`src/rtl/bram_stream_reader_pkg.sv`:
```
// bram_stream_reader_pkg: shared FSM state type and output buffer depth for the BRAM stream reader.
package bram_stream_reader_pkg;
    typedef enum logic [1:0] {IDLE, READ, DRAIN} state_t;
    localparam int BUF_DEPTH = 2;
endpackage

```
`src/rtl/bram_stream_reader_skid_fifo2.sv`:
```
// skid_fifo2: 2-entry FIFO with flush; head entry drives dout/valid directly.
module skid_fifo2
    import bram_stream_reader_pkg::*;
#(
    parameter int W = 64
) (
    input  logic         clk,
    input  logic         reset_n,
    input  logic         push,
    input  logic         pop,
    input  logic         flush,
    input  logic [W-1:0] din,
    output logic [W-1:0] dout,
    output logic         valid,
    output logic [1:0]   occ
);
    logic [W-1:0] tail;
    logic do_pop, wr_head, wr_tail, shift;

    always_comb begin
        do_pop  = pop && occ != 2'd0;
        wr_head = push && (occ == 2'd0 || (do_pop && occ == 2'd1));
        wr_tail = push && (occ == 2'(BUF_DEPTH) || (occ == 2'd1 && !do_pop));
        shift   = do_pop && occ == 2'(BUF_DEPTH);
    end

    always_ff @(posedge clk or negedge reset_n) begin
        if (!reset_n) begin
            occ  <= 2'd0;
            dout <= '0;
            tail <= '0;
        end else begin
            occ  <= flush ? 2'd0 : occ + 2'(push) - 2'(do_pop);
            dout <= wr_head ? din : shift ? tail : dout;
            tail <= wr_tail ? din : tail;
        end
    end

    assign valid = occ != 2'd0;
endmodule

```
`src/rtl/bram_stream_reader.sv`:
```
// bram_stream_reader: streams `length` BRAM words from base_addr over valid/ready, hiding read latency.
// Optional BRAM_STREAM_READER_COUNT_EN adds a words_read handshake counter output.
module bram_stream_reader
    import bram_stream_reader_pkg::*;
#(
    parameter int ADDR_BITS = 8,
    parameter int DATA_BITS = 64
) (
    input  logic                 clk,
    input  logic                 reset_n,
    input  logic                 start,
    input  logic                 abort,
    input  logic [ADDR_BITS-1:0] base_addr,
    input  logic [ADDR_BITS:0]   length,
    output logic                 busy,
    output logic                 done,
    output logic [ADDR_BITS-1:0] rd_addr,
    input  logic [DATA_BITS-1:0] rd_data,
    output logic                 out_valid,
    input  logic                 out_ready,
    output logic [DATA_BITS-1:0] out_data
`ifdef BRAM_STREAM_READER_COUNT_EN
    ,
    output logic [ADDR_BITS:0]   words_read
`endif
);
    state_t state, state_nxt;
    logic [ADDR_BITS:0] remaining;
    logic [1:0] occ;
    logic in_flight, done_q;
    logic accept, launch, zero_start, pop, issue, last_issue, drain_done;

    // A read is allowed when buffered + in-flight words leave room, counting a same-cycle pop.
    always_comb begin
        accept     = state == IDLE && start && !abort;
        launch     = accept && length != '0;
        zero_start = accept && length == '0;
        pop        = out_valid && out_ready;
        issue      = state == READ && !abort &&
                     (3'(occ) + 3'(in_flight)) < (3'(BUF_DEPTH) + 3'(pop));
        last_issue = issue && remaining == (ADDR_BITS+1)'(1);
        drain_done = state == DRAIN && occ == 2'd0 && !in_flight && !abort;
        state_nxt  = abort ? IDLE : launch ? READ : last_issue ? DRAIN : drain_done ? IDLE : state;
    end

    always_ff @(posedge clk or negedge reset_n) begin
        if (!reset_n) state <= IDLE;
        else          state <= state_nxt;
    end

    always_ff @(posedge clk or negedge reset_n) begin
        if (!reset_n) begin
            rd_addr   <= '0;
            remaining <= '0;
            in_flight <= 1'b0;
            done_q    <= 1'b0;
        end else begin
            rd_addr   <= launch ? base_addr : issue ? rd_addr + 1'b1 : rd_addr;
            remaining <= launch ? length : issue ? remaining - 1'b1 : remaining;
            in_flight <= issue;
            done_q    <= zero_start;
        end
    end

`ifdef BRAM_STREAM_READER_COUNT_EN
    always_ff @(posedge clk or negedge reset_n) begin
        if (!reset_n)    words_read <= '0;
        else if (accept) words_read <= '0;
        else if (pop)    words_read <= words_read + 1'b1;
    end
`endif

    skid_fifo2 #(.W(DATA_BITS)) u_buf (
        .clk     (clk),
        .reset_n (reset_n),
        .push    (in_flight),
        .pop     (pop),
        .flush   (abort),
        .din     (rd_data),
        .dout    (out_data),
        .valid   (out_valid),
        .occ     (occ)
    );

    assign busy = state != IDLE;
    assign done = done_q | drain_done;
endmodule

```
`config.mk`:
```
export PLATFORM = ihp-sg13g2
export DESIGN_NAME = bram_stream_reader
export DESIGN_NICKNAME = d
export VERILOG_FILES = /design/src/rtl/bram_stream_reader_pkg.sv /design/src/rtl/bram_stream_reader_skid_fifo2.sv /design/src/rtl/bram_stream_reader.sv
export SDC_FILE = /design/constraint.sdc
export NUM_CORES = 1
export LEC_CHECK = 0
export ABC_AREA = 0
export ABC_CLOCK_PERIOD_IN_PS = 1200
export BUFFER_PORTS_ARGS = -buffer_cell sg13g2_buf_2
export CAP_MARGIN = 15
export CORE_MARGIN = 25
export CORE_UTILIZATION = 45
export CTS_CLUSTER_DIAMETER = 100
export CTS_CLUSTER_SIZE = 7
export DETAILED_ROUTE_END_ITERATION = 8
export PLACE_DENSITY = 0.72
export RECOVER_POWER = 100
export SYNTH_ARGS = -nofsm -noshare
export SYNTH_HDL_FRONTEND = slang
export SYNTH_SLANG_ARGS = --single-unit
```
`constraint.sdc`:
```
create_clock -name clk -period 1.2 [get_ports clk]
set_input_delay 0.06 -clock clk [delete_from_list [all_inputs] [get_ports clk]]
set_output_delay 0.06 -clock clk [all_outputs]
set_load 0.01 [all_outputs]
```
Word-level counts from Yosys, hierarchy flattened
Index checks and enable logic that the tools add are counted.
{ "totals": {"reg_bits": 151, "in_bits": 86, "out_inout_bits": 75} }
{ "op_classes": {"addsub": 6, "n_lt_le_gt_ge": 1, "n_eq_ne": 5, "n_mux": 11, "n_bitwise": 1, "n_reduce_logical": 31} }
{ "op_table": {"columns": ["cell", "count"], "rows": [
  ["two-way mux 64 bit", 2],
  ["two-way mux 9 bit", 2],
  ["logical AND 1 bit", 17],
  ["two-way mux 8 bit", 2],
  ["two-way mux 2 bit", 5],
  ["equality test 9 x 1 -> 1 bit, second input constant", 1],
  ["zero test 9 bit", 1],
  ["nonzero test 9 bit", 1],
  ["subtractor 9 x 1 -> 9 bit, second input constant", 1],
  ["adder 8 x 1 -> 8 bit, second input constant", 1],
  ["nonzero test 2 bit", 4],
  ["equality test 2 x 1 -> 1 bit, second input constant", 2],
  ["equality test 2 bit, second input constant", 2],
  ["zero test 2 bit", 2],
  ["nonzero test 4 bit", 1],
  ["adder 2 x 1 -> 3 bit", 1],
  ["adder 2 x 1 -> 3 bit, first input constant", 1],
  ["zero test 1 bit", 3],
  ["< comparator 3 bit", 1],
  ["adder 2 x 1 -> 2 bit", 1],
  ["logical OR 1 bit", 2],
  ["subtractor 2 x 1 -> 2 bit", 1],
  ["OR 1 bit", 1]
]} }

Depth between registers and ports, before layout
Gate-level depths: netlist of run 1.
{ "depth": {"ltp_word": 9, "ltp_mapped": 9, "ltp_nobuf": 6} }

Modules after synthesis
A second synthesis of run 1 with hierarchy kept.
{ "unflattened": {"cells_unflattened": 1245, "hier_area_um2": 19329.9} }
{ "by_module_without_submodules": {"columns": ["module", "n_inst", "cells_each", "area_each_um2"], "rows": [
  ["skid_fifo2", 1, 1102, 17002.2],
  ["bram_stream_reader", 1, 143, 2327.7]
]} }

Worst setup path before layout of run 1
No wires, ideal clock.
{ "synth_path": {"path_kind": "reg2reg", "start": "register in_flight", "end": "register rd_addr[3]", "setup_ns": 0.138, "t_arrival_ns": 0.943, "slack_ns": 0.119, "path_stages_with_launch": 8, "n_path_buf": 1, "path_cell_list": "dfrbpq_1 > nor2b_2 > o21ai_1 > nand3_1 > buf_8 > inv_16 > mux2_2 > a221oi_1"} }
{ "synth_via": {"elab_chain_cells": 4} }
{ "synth_rtl": {"columns": ["item", "line_no", "source"], "rows": [
  ["from (decl)", "bram_stream_reader.sv:30", "logic in_flight, done_q;"],
  ["from (signal assigned)", "bram_stream_reader.sv:60", "in_flight <= issue;"],
  ["adder 2 x 1 -> 3 bit", "bram_stream_reader.sv:40", "(3'(occ) + 3'(in_flight)) < (3'(BUF_DEPTH) + 3'(pop));"],
  ["< comparator 3 bit", "bram_stream_reader.sv:40", null],
  ["logical AND 1 bit", "bram_stream_reader.sv:39", "issue = state == READ && !abort &&"],
  ["nonzero test 2 bit (no line)", null, null],
  ["to (signal assigned)", "bram_stream_reader.sv:58", "rd_addr <= launch ? base_addr : issue ? rd_addr + 1'b1 : rd_addr;"],
  ["to (decl)", "bram_stream_reader.sv:17", "output logic [ADDR_BITS-1:0] rd_addr,"]
]} }
Every way passes these cells.
A chain may end at the register's enable or synchronous reset.

Final worst setup path of run 1
Ends and elaborated chain as after synthesis.

==> impl_metrics.yaml, run 1 <==
critical_path:
  worstPathCellList: "nor2b_2 > o21ai_1 > nand3_1 > buf_8 > inv_16 > mux2_2 > a221oi_1"
  cp_data_arrival_time_ns: 1.38
  crit_fanout: 7
  reg2reg_slack_ns: 0.04
  reg2reg_depth: 7
  max_stage_delay_ns: 0.19
  endpoint_kind: "flop"
  timing.rr.end: "rd_addr[3]"
  required_ns: 1.42
  rr_startpoint: "in_flight"
  cpMaxStageDelayCell: "dfrbpq_2"
  worstSetupPathType: "reg2reg"
  crit_end: "rd_addr[3]"
  startpoint: "in_flight"
  start_kind: "flop"
synthesis:
  seq_area_frac_synth: 0.6056
  syn_inst: 592
  ys.flop_type: "dfrbpq_1"
  yosys_warnings: 1
  syn_area_mm2: 0.01222
  avgSynthCellArea_um2: 20.64
  yosysTopAreaCellShare: 0.6056
  ys_seq_elements: 151
  yosysTopAreaCell: "dfrbpq_1"
  synth.distinct_cells: 35
  synth_nets: 678
  synthTopCellsByArea: "dfrbpq_1, mux2_1, nand2_1"
route:
  drtIter0Drc: 348
  drt_first_pass_iters: 4
  drcViolationCount: 0
  dr_total_vias: 5716
  viasPerCell: 5.948
  ant_nets: 0
  wl_per_cell_um: 29.54
  wl_um: 28380
place:
  dp_hpwl_um: 20960
  place_congestion: 0.5845
  port_buffers: 160
clocking:
  cts_max_level: 5
  clock_latency_ns: 0.37
  clockBufferDepth: 3
  clkTransAtPathRegs_ns: 0.03
  cts_tree: "done"
  cts_root_buf: "buf_8"
  cts_buffers: 49
  clock_sinks: 151
pwr:
  swShare: 0.1948
  p_int_mw: 13.38
  vdd_drop_max_uv: 13920
  pwr-share-clk: 0.343
  power_mw: 16.62
  p_seq_frac: 0.534
  cellPowerDensity_mw_per_mm2: 972.0
  p_comb_frac: 0.123
  p_leak_nw: 754.6
  power.switching_mw: 3.238
sta:
  hold_viol_final: 0
  slew_headroom: 0.8970
  worst_slew_pin_slew_ns: 0.2584
  drv_fanout: 1
  rsz0062_at_grt: "yes"
  fin_crit_sh: 0.9653
  setup_viol: 0
  slew_violations: 0
  max_freq_mhz: 863.3
  period_needed_ns: 1.158
  finClkSkew_ns: 0.006145
floorplanning:
  die_h_um: 214.8
  dieArea_mm2: 0.04612
  die_width_um: 214.8
  start_util: 0.4578
  fp-row-count: 43
  n_tap_cell: 0
  pin_count: 161
  core_mm2: 0.02668
finish:
  drive_above_1_share: 0.2092
  finalCoreUtilization: 0.6410
  layout.nets: 1040
  syn2layout_area_growth_pct: 40.00
  diodes: 0
global_routing:
  grt_pass1_wl_um: 44060
  grt-ovfl-total: 0
  grt_start_max_net_pins: 17
  antenna_found_initial: 0
  track_usage: 0.08305
  grt_pass1_vias: 6247
outcome:
  violations: "fanout limit"
  status: "finished with violations"
min_path:
  hp-class: "in2reg"
job:
  maxCapViolations: 0
repair_timing:
action | in CTS | in global routing
hold buffers | 85 | 0
gates cloned | 0 | 0
setup buffers | 1 | 4
hold endpoints to repair | 152 | 0
pin swaps | 0 | 5
endpoints found under the setup margin | 5 | 103
resized for setup | 2 | 14
final cells by class:
class / count / area, um2
Fill cell: 1275 / 9580
Sequential cell: 151 / 7403
Multi-Input combinational cell: 390 / 4193
Timing Repair Buffer: 353 / 3874
Clock buffer: 49 / 1504
Inverter: 9 / 79.83
Clock inverter: 9 / 48.99
worst min-delay path by stage:
stage                         endpoint  slack (ns)  depth (start not counted)  start
after global routing      u_buf.occ[1]        0.22                          3  abort
after CTS                 u_buf.occ[0]        0.22                          3  abort
after floorplan           u_buf.occ[0]        0.12                          1  abort
final                     u_buf.occ[0]        0.23                          3  abort
after detailed placement  u_buf.occ[0]        0.24                          2  abort
after global placement    u_buf.occ[0]        0.22                          2  abort
cell families after synthesis:
logic type	after synthesis	share of synthesized area
and+or+nand+nor	234	0.1619
buffers and inverters	51	0.05437
muxes	66	0.09834
AOI/OAI and AO/OA	87	0.07615
xor gates and xnor gates	3	0.003565
DFF	151	0.6056
routing by layer:
layer,global-route usage,vias up,share of wire,wire length [um]
Metal1,-,2944,-,-
Metal3,0.1238,113,0.43,12080
Metal2,0.2175,2659,0.55,15680
Metal5,0,-,0,0
Metal4,0.001058,0,0.022,617
cell usage after synthesis, types with 2 or more instances:
| cell type | number |
|---|---|
| a21o_1 | 2 |
| a21oi_1 | 8 |
| a221oi_1 | 3 |
| a22oi_1 | 66 |
| and2_1 | 6 |
| and3_1 | 4 |
| and4_1 | 3 |
| buf_1 | 6 |
| buf_2 | 12 |
| buf_4 | 17 |
| buf_8 | 6 |
| dfrbpq_1 | 151 |
| inv_1 | 8 |
| mux2_1 | 64 |
| mux2_2 | 2 |
| nand2_1 | 134 |
| nand2b_1 | 7 |
| nand3_1 | 6 |
| nand4_1 | 3 |
| nor2_1 | 24 |
| nor2b_1 | 3 |
| nor2b_2 | 2 |
| nor3_1 | 23 |
| nor4_1 | 5 |
| nor4_2 | 6 |
| o21ai_1 | 8 |
| or2_1 | 4 |
| xnor2_1 | 2 |
state kept, by name (all words and copies together) (netlist names):
name,cells
in_flight,1
rd_addr,8
u_buf.dout,64
state,2
u_buf.tail,64
u_buf.occ,2
remaining,9
done_q,1
placed cells by master, fill, tap and decap left out, drive strengths merged:
cell type    count
nand4            3
a21o             2
a21oi            8
xor2             1
nor2b            5
nand2b           7
and2             6
dlygate4sd3     85
nand3b           1
nand2          135
inv             18
o21ai            8
dfrbpq         151
or3              1
and4             3
nor4            11
a221oi           3
nor3            23
and3             4
xnor2            2
nor2            25
nand3            6
or2              4
mux2            66
buf            317
a22oi           66
power by group through the flow:
stage          combinational, mW  sequential (mW)  clock (mW)
6_report                    2.04             8.88        5.71
5_1_grt                     2.26             8.97        6.02
4_1_cts                     2.17             8.87        5.77
3_5_place_dp                1.98             8.92           0
3_3_place_gp                1.92             8.87           0
2_1_floorplan              0.868             8.92           0
through the flow:
stage	instance area (um2)	setup TNS (ns)	hold slack (ns)	setup slack [ns]	instances
after global routing	17100	-0.02963	0.2234	-0.02485	961
after global placement	14200	0	0.2225	0.04314	812
after floorplan	12220	0	0.1159	0.1191	592
after CTS	17170	0	0.2200	0.0001751	957
after detailed placement	14210	-0.001574	0.2356	-0.001574	813
final	17100	0	0.2301	0.04165	961
critical path, delay by kind of cell, from the launching register on:
kind | cells | cell delay (ns)
AO/OA/AOI/OAI | 2 | 0.26
buffers and inverters | 2 | 0.15
flip-flops | 1 | 0.19
multiplexers | 1 | 0.17
AND/OR/NAND/NOR | 2 | 0.24
(Power assumes the default switching activity.)
==> run 2: changes to the inputs <==
ABC_AREA = 1   (was 0)
PLACE_DENSITY = 0.73   (was 0.72)
==> impl_metrics.yaml, run 2 <==
clocking:
  clock_latency_ns: 0.37
  cts_tree: "done"
  cts_root_buf: "buf_8"
  clkTransAtPathRegs_ns: 0.02
  clock_sinks: 151
  clockBufferDepth: 3
  cts_buffers: 49
  cts_max_level: 5
outcome:
  status: "finished with violations"
  violations: "fanout limit"
critical_path:
  required_ns: 1.45
  endpoint_kind: "flop"
  critPathBufInv: 1
  cpMaxStageDelayCell: "dfrbpq_1"
  cpLargestDelayFamily: "simple AND/OR/NAND/NOR gates"
  max_stage_delay_ns: 0.24
  start_kind: "flop"
  cp_data_arrival_time_ns: 1.42
  worstPathCellList: "nand3_1 > nor3_2 > buf_1 > nand4_1 > nand3_1 > nand2_1 > nand2_1"
  worstSetupPathType: "reg2reg"
  crit_fanout: 6
route:
  dr_total_vias: 5718
  drtIter0Drc: 302
  wl_metal4_um: 598
  viasPerCell: 5.925
  drcViolationCount: 0
  drt_first_pass_iters: 4
  wirelength_metal2_um: 15460
  routed-wl-metal3_um: 12840
  wl_um: 28940
  wl_per_cell_um: 29.99
  ant_nets: 0
global_routing:
  grt_pass1_wl_um: 43550
  antenna_found_initial: 0
  grt-ovfl-total: 0
  track_usage: 0.08395
  grt_start_max_net_pins: 17
  grt_pass1_vias: 6121
synthesis:
  syn_area_mm2: 0.01182
  synth_common_cells: "dfrbpq_1, inv_1, o21ai_1, a22oi_1, mux2_1"
  ys.flop_type: "dfrbpq_1"
  synth.distinct_cells: 29
  seq_area_frac_synth: 0.6258
  avgSynthCellArea_um2: 19.80
  synth_nets: 683
  ys_seq_elements: 151
  yosys_warnings: 1
  yosysTopAreaCellShare: 0.6258
  yosysTopAreaCell: "dfrbpq_1"
  synthTopCellsByArea: "dfrbpq_1, mux2_1, o21ai_1"
  syn_inst: 597
  synth_most_common_cell: "dfrbpq_1"
floorplanning:
  n_tap_cell: 0
  dieArea_mm2: 0.04498
  die_h_um: 212.1
  start_util: 0.4617
  die_width_um: 212.1
  fp-row-count: 42
  core_mm2: 0.02560
  pin_count: 161
finish:
  reg_top3: "u_buf.dout (64), u_buf.tail (64), remaining (9)"
  layout_common_cells: "dfrbpq_1, buf_1, buf_2"
  drive_above_1_share: 0.1803
  diodes: 0
  final_common_cell: "dfrbpq_1"
  fillCellCount: 1176
  syn2layout_area_growth_pct: 40.98
  layout.nets: 1044
sta:
  slew_violations: 0
  fin_hold_ws_ns: 0.03907
  max_freq_mhz: 849.4
  finClkSkew_ns: 0.007410
  slew_headroom: 0.8823
  drv_fanout: 1
  worst_slew_pin_slew_ns: 0.2951
  fin_crit_sh: 0.9811
  rsz0062_at_grt: "yes"
  hold_viol_final: 0
  period_needed_ns: 1.177
  setup_viol: 0
place:
  dp_hpwl_um: 20110
  port_buffers: 160
  place_congestion: 0.5704
pwr:
  p_leak_nw: 712.3
  cellPowerDensity_mw_per_mm2: 1021
  vdd_drop_max_uv: 7728
  power_mw: 17.01
min_path:
  hp-class: "in2reg"
job:
  maxCapViolations: 0
[run 2: changes by cell type in the layout (fill, tap and decap cells not counted), moves of 7 or more]
cell	change
buf_1	+7
nor4_2	-7
o21ai_1	+72
inv_1	+77
buf_4	-10
nand2_1	-107
buf_8	-8
nor3_1	-13
[run 2: logic make-up (layout without fill, tap and decap cells)]
group / after synthesis / count (layout) / synth area share
AO/OA/AOI/OAI: 157 / 157 / 0.1307
XOR/XNOR: 4 / 4 / 0.004912
buffers and inverters: 119 / 487 / 0.06508
flip-flops: 151 / 151 / 0.6258
multiplexers: 64 / 64 / 0.09824
AND/OR/NAND/NOR: 102 / 102 / 0.07522
[run 2: worst paths after layout]
check | from | to | slack, ns | cells past startpoint
setup / recovery | rd_addr[0] | rd_addr[7] | 0.02 | 7
hold / removal | start | done_q | 0.04 | 5
setup reg to reg | rd_addr[0] | rd_addr[7] | 0.02 | 7
hold reg to reg | u_buf.dout[13] | u_buf.dout[13] | 0.30 | 2
max in group asynchronous | reset_n | u_buf.dout[54] | 0.08 | 5
min in group asynchronous | reset_n | u_buf.dout[6] | 0.49 | 2
[run 2: where the power goes]
part	switching [mW]	internal, mW
Clock	1.74	3.97
Combinational	1.15	1.08
Sequential	0.510	8.55
[run 2: worst min-delay path, delay by kind of cell]
kind / cells / cell delay (ns)
buffers and inverters: 3 / 0.18
and+or+nand+nor: 2 / 0.13
[run 2: final cells by class]
class / instances / area, um2 / area share
multi-input combinational: 327 / 3660 / 0.2196
clock inverter: 9 / 48.99 / 0.002939
clock buffer: 49 / 1504 / 0.09025
sequential: 151 / 7397 / 0.4438
timing repair buffer: 341 / 3567 / 0.2140
inverter: 88 / 489.9 / 0.02939
[run 2: metrics by stage]
step | setup slack (ns) | area, um2 | util | instances | setup TNS (ns)
after floorplan | 0.2082 | 11820 | - | 597 | 0
after global placement | 0.1144 | 13840 | 0.5405 | 818 | 0
after detailed placement | -0.2522 | 13850 | 0.5410 | 820 | -1.675
after CTS | 0.02499 | 16790 | 0.6559 | 961 | 0
after global routing | -0.03389 | 16670 | 0.6509 | 965 | -0.03668
final | 0.02271 | 16670 | 0.6509 | 965 | 0
[run 2: repair_timing]
action / CTS / global route
hold buffers: 83 / 0
endpoints found under the hold margin: 151 / 0
endpoints found under the setup margin: 11 / 19
setup buffers: 0 / 4
pin swaps: 1 / 3
resized for setup: 7 / 5
[run 2: routing by layer]
layer / GRT usage / vias to the layer above / part of all wire
Metal4: 0.002534 / 2 / 0.021
Metal3: 0.1339 / 112 / 0.44
Metal5: 0 / - / 0.0012
Metal1: - / 2904 / -
Metal2: 0.2073 / 2700 / 0.53
==> run 3: changes to the inputs <==
RECOVER_POWER = 50   (was 100)
==> impl_metrics.yaml, run 3 (synthesized netlist as in run 2, its figures left out) <==
global_routing:
  grt_pass1_vias: 6121
  grt_pass1_wl_um: 43550
  track_usage: 0.08395
  grt-ovfl-total: 0
  grt_start_max_net_pins: 17
  antenna_found_initial: 0
finish:
  syn2layout_area_growth_pct: 41.02
  layout.nets: 1044
  reg_top3: "u_buf.dout (64), u_buf.tail (64), remaining (9)"
  final_cell_area_mm2: 0.01667
  fillCellCount: 1173
  final_common_cell: "dfrbpq_1"
  layout_common_cells: "dfrbpq_1, buf_1, buf_2"
  drive_above_1_share: 0.1834
  stdcell_count: 965
  seqCellArea_mm2: 0.007397
  diodes: 0
  multiInputGateArea_mm2: 0.003660
critical_path:
  worstSetupPathType: "reg2reg"
  crit_end: "rd_addr[7]"
  timing.rr.end: "rd_addr[7]"
  rr_startpoint: "rd_addr[0]"
  start_kind: "flop"
  required_ns: 1.45
  endpoint_kind: "flop"
  cpMaxStageDelayCell: "dfrbpq_1"
  cp_data_arrival_time_ns: 1.41
  worstPathCellList: "nand3_1 > nor3_2 > buf_1 > nand4_1 > nand3_1 > nand2_1 > nand2_1"
  crit_fanout: 6
  startpoint: "rd_addr[0]"
  max_stage_delay_ns: 0.24
  reg2reg_depth: 7
  reg2reg_slack_ns: 0.03
floorplanning:
  die_h_um: 212.1
  core_mm2: 0.02560
  pin_count: 161
  die_width_um: 212.1
  fp-row-count: 42
  n_tap_cell: 0
  start_util: 0.4617
  dieArea_mm2: 0.04498
sta:
  fin_hold_ws_ns: 0.03905
  max_freq_mhz: 857.7
  fin_crit_sh: 0.9715
  hold_viol_final: 0
  finClkSkew_ns: 0.007414
  rsz0062_at_grt: "yes"
  slew_violations: 0
  setup_viol: 0
  drv_fanout: 1
  slew_headroom: 0.8826
  worst_slack_ns: 0.03415
  worst_slew_pin_slew_ns: 0.2943
  period_needed_ns: 1.166
clocking:
  cts_tree: "done"
  clockBufferDepth: 3
  clock_latency_ns: 0.37
  clkTransAtPathRegs_ns: 0.02
  cts_buffers: 49
  cts_root_buf: "buf_8"
  cts_max_level: 5
  clock_sinks: 151
place:
  placed_cell_area_mm2: 0.01385
  port_buffers: 160
  dp.cells: 820
  dp_hpwl_um: 20110
  place_ws_ns: -0.2522
  place_congestion: 0.5704
outcome:
  status: "finished with violations"
  violations: "fanout limit"
route:
  wl_per_cell_um: 29.98
  drtIter0Drc: 306
  dr_total_vias: 5693
  ant_nets: 0
  drcViolationCount: 0
  wl_um: 28930
  viasPerCell: 5.899
  drt_first_pass_iters: 4
pwr:
  p_leak_nw: 712.5
  pwr-share-clk: 0.336
  p_comb_frac: 0.132
  swShare: 0.1999
  power_mw: 17.01
  p_seq_frac: 0.533
  p_int_mw: 13.61
  vdd_drop_max_uv: 7728
  cellPowerDensity_mw_per_mm2: 1020
  power.switching_mw: 3.401
job:
  maxCapViolations: 0
min_path:
  hp-start: "start"
  hp-class: "in2reg"
-- run 3: cell types whose count changed in the layout (fill, tap and decap cells not counted) --
cell | before | now
buf_2 | 96 | 99
buf_1 | 148 | 145
-- run 3: per-layer routing --
layer / vias up / global-route usage / routed length [um]
Metal2: 2677 / 0.2073 / 15450
Metal4: 2 / 0.002534 / 606
Metal1: 2905 / - / -
Metal5: - / 0 / 34
Metal3: 109 / 0.1339 / 12850
-- run 3: worst min-delay path by stage --
stage	end	slack, ns	cells after the start
after global routing	done_q	0.05	5
after global placement	u_buf.occ[0]	0.23	2
after CTS	done_q	0.02	5
after floorplan	u_buf.occ[0]	0.12	1
after detailed placement	u_buf.occ[0]	0.23	2
final	done_q	0.04	5
-- run 3: per-stage QoR --
step	TNS, ns	utilization
floorplan	0	-
global placement	0	0.5405
detailed placement	-1.675	0.5410
CTS	0	0.6559
global route	-0.04001	0.6511
finish	0	0.6511
-- run 3: power groups by stage --
stage / combinational, mW / sequential (mW) / clock (mW)
global route: 2.46 / 9.15 / 6.01
floorplan: 0.960 / 9.11 / 0
CTS: 2.35 / 9.06 / 5.76
global placement: 2.08 / 9.05 / 0
detailed placement: 2.15 / 9.09 / 0
finish: 2.24 / 9.06 / 5.71
-- run 3: layout make-up --
cell class | count | share of cell area
timing repair buffer | 341 | 0.2143
sequential | 151 | 0.4437
inverter | 88 | 0.02938
clock inverter | 9 | 0.002938
multi-input combinational | 327 | 0.2195
clock buffer | 49 | 0.09022
-- run 3: worst max-delay path, delay by kind of cell, from the launching register on --
family                 cells  cell delay, ns
and+or+nand+nor            6            0.68
DFF                        1            0.24
buffers and inverters      1            0.13
-- run 3: repair_timing --
action,4_1_cts,5_1_grt
resized for setup,7,5
endpoints found under the setup margin,11,19
setup buffers,0,4
pin swaps,1,3
endpoints found under the hold margin,151,0
gates cloned,0,0
hold buffers,83,0
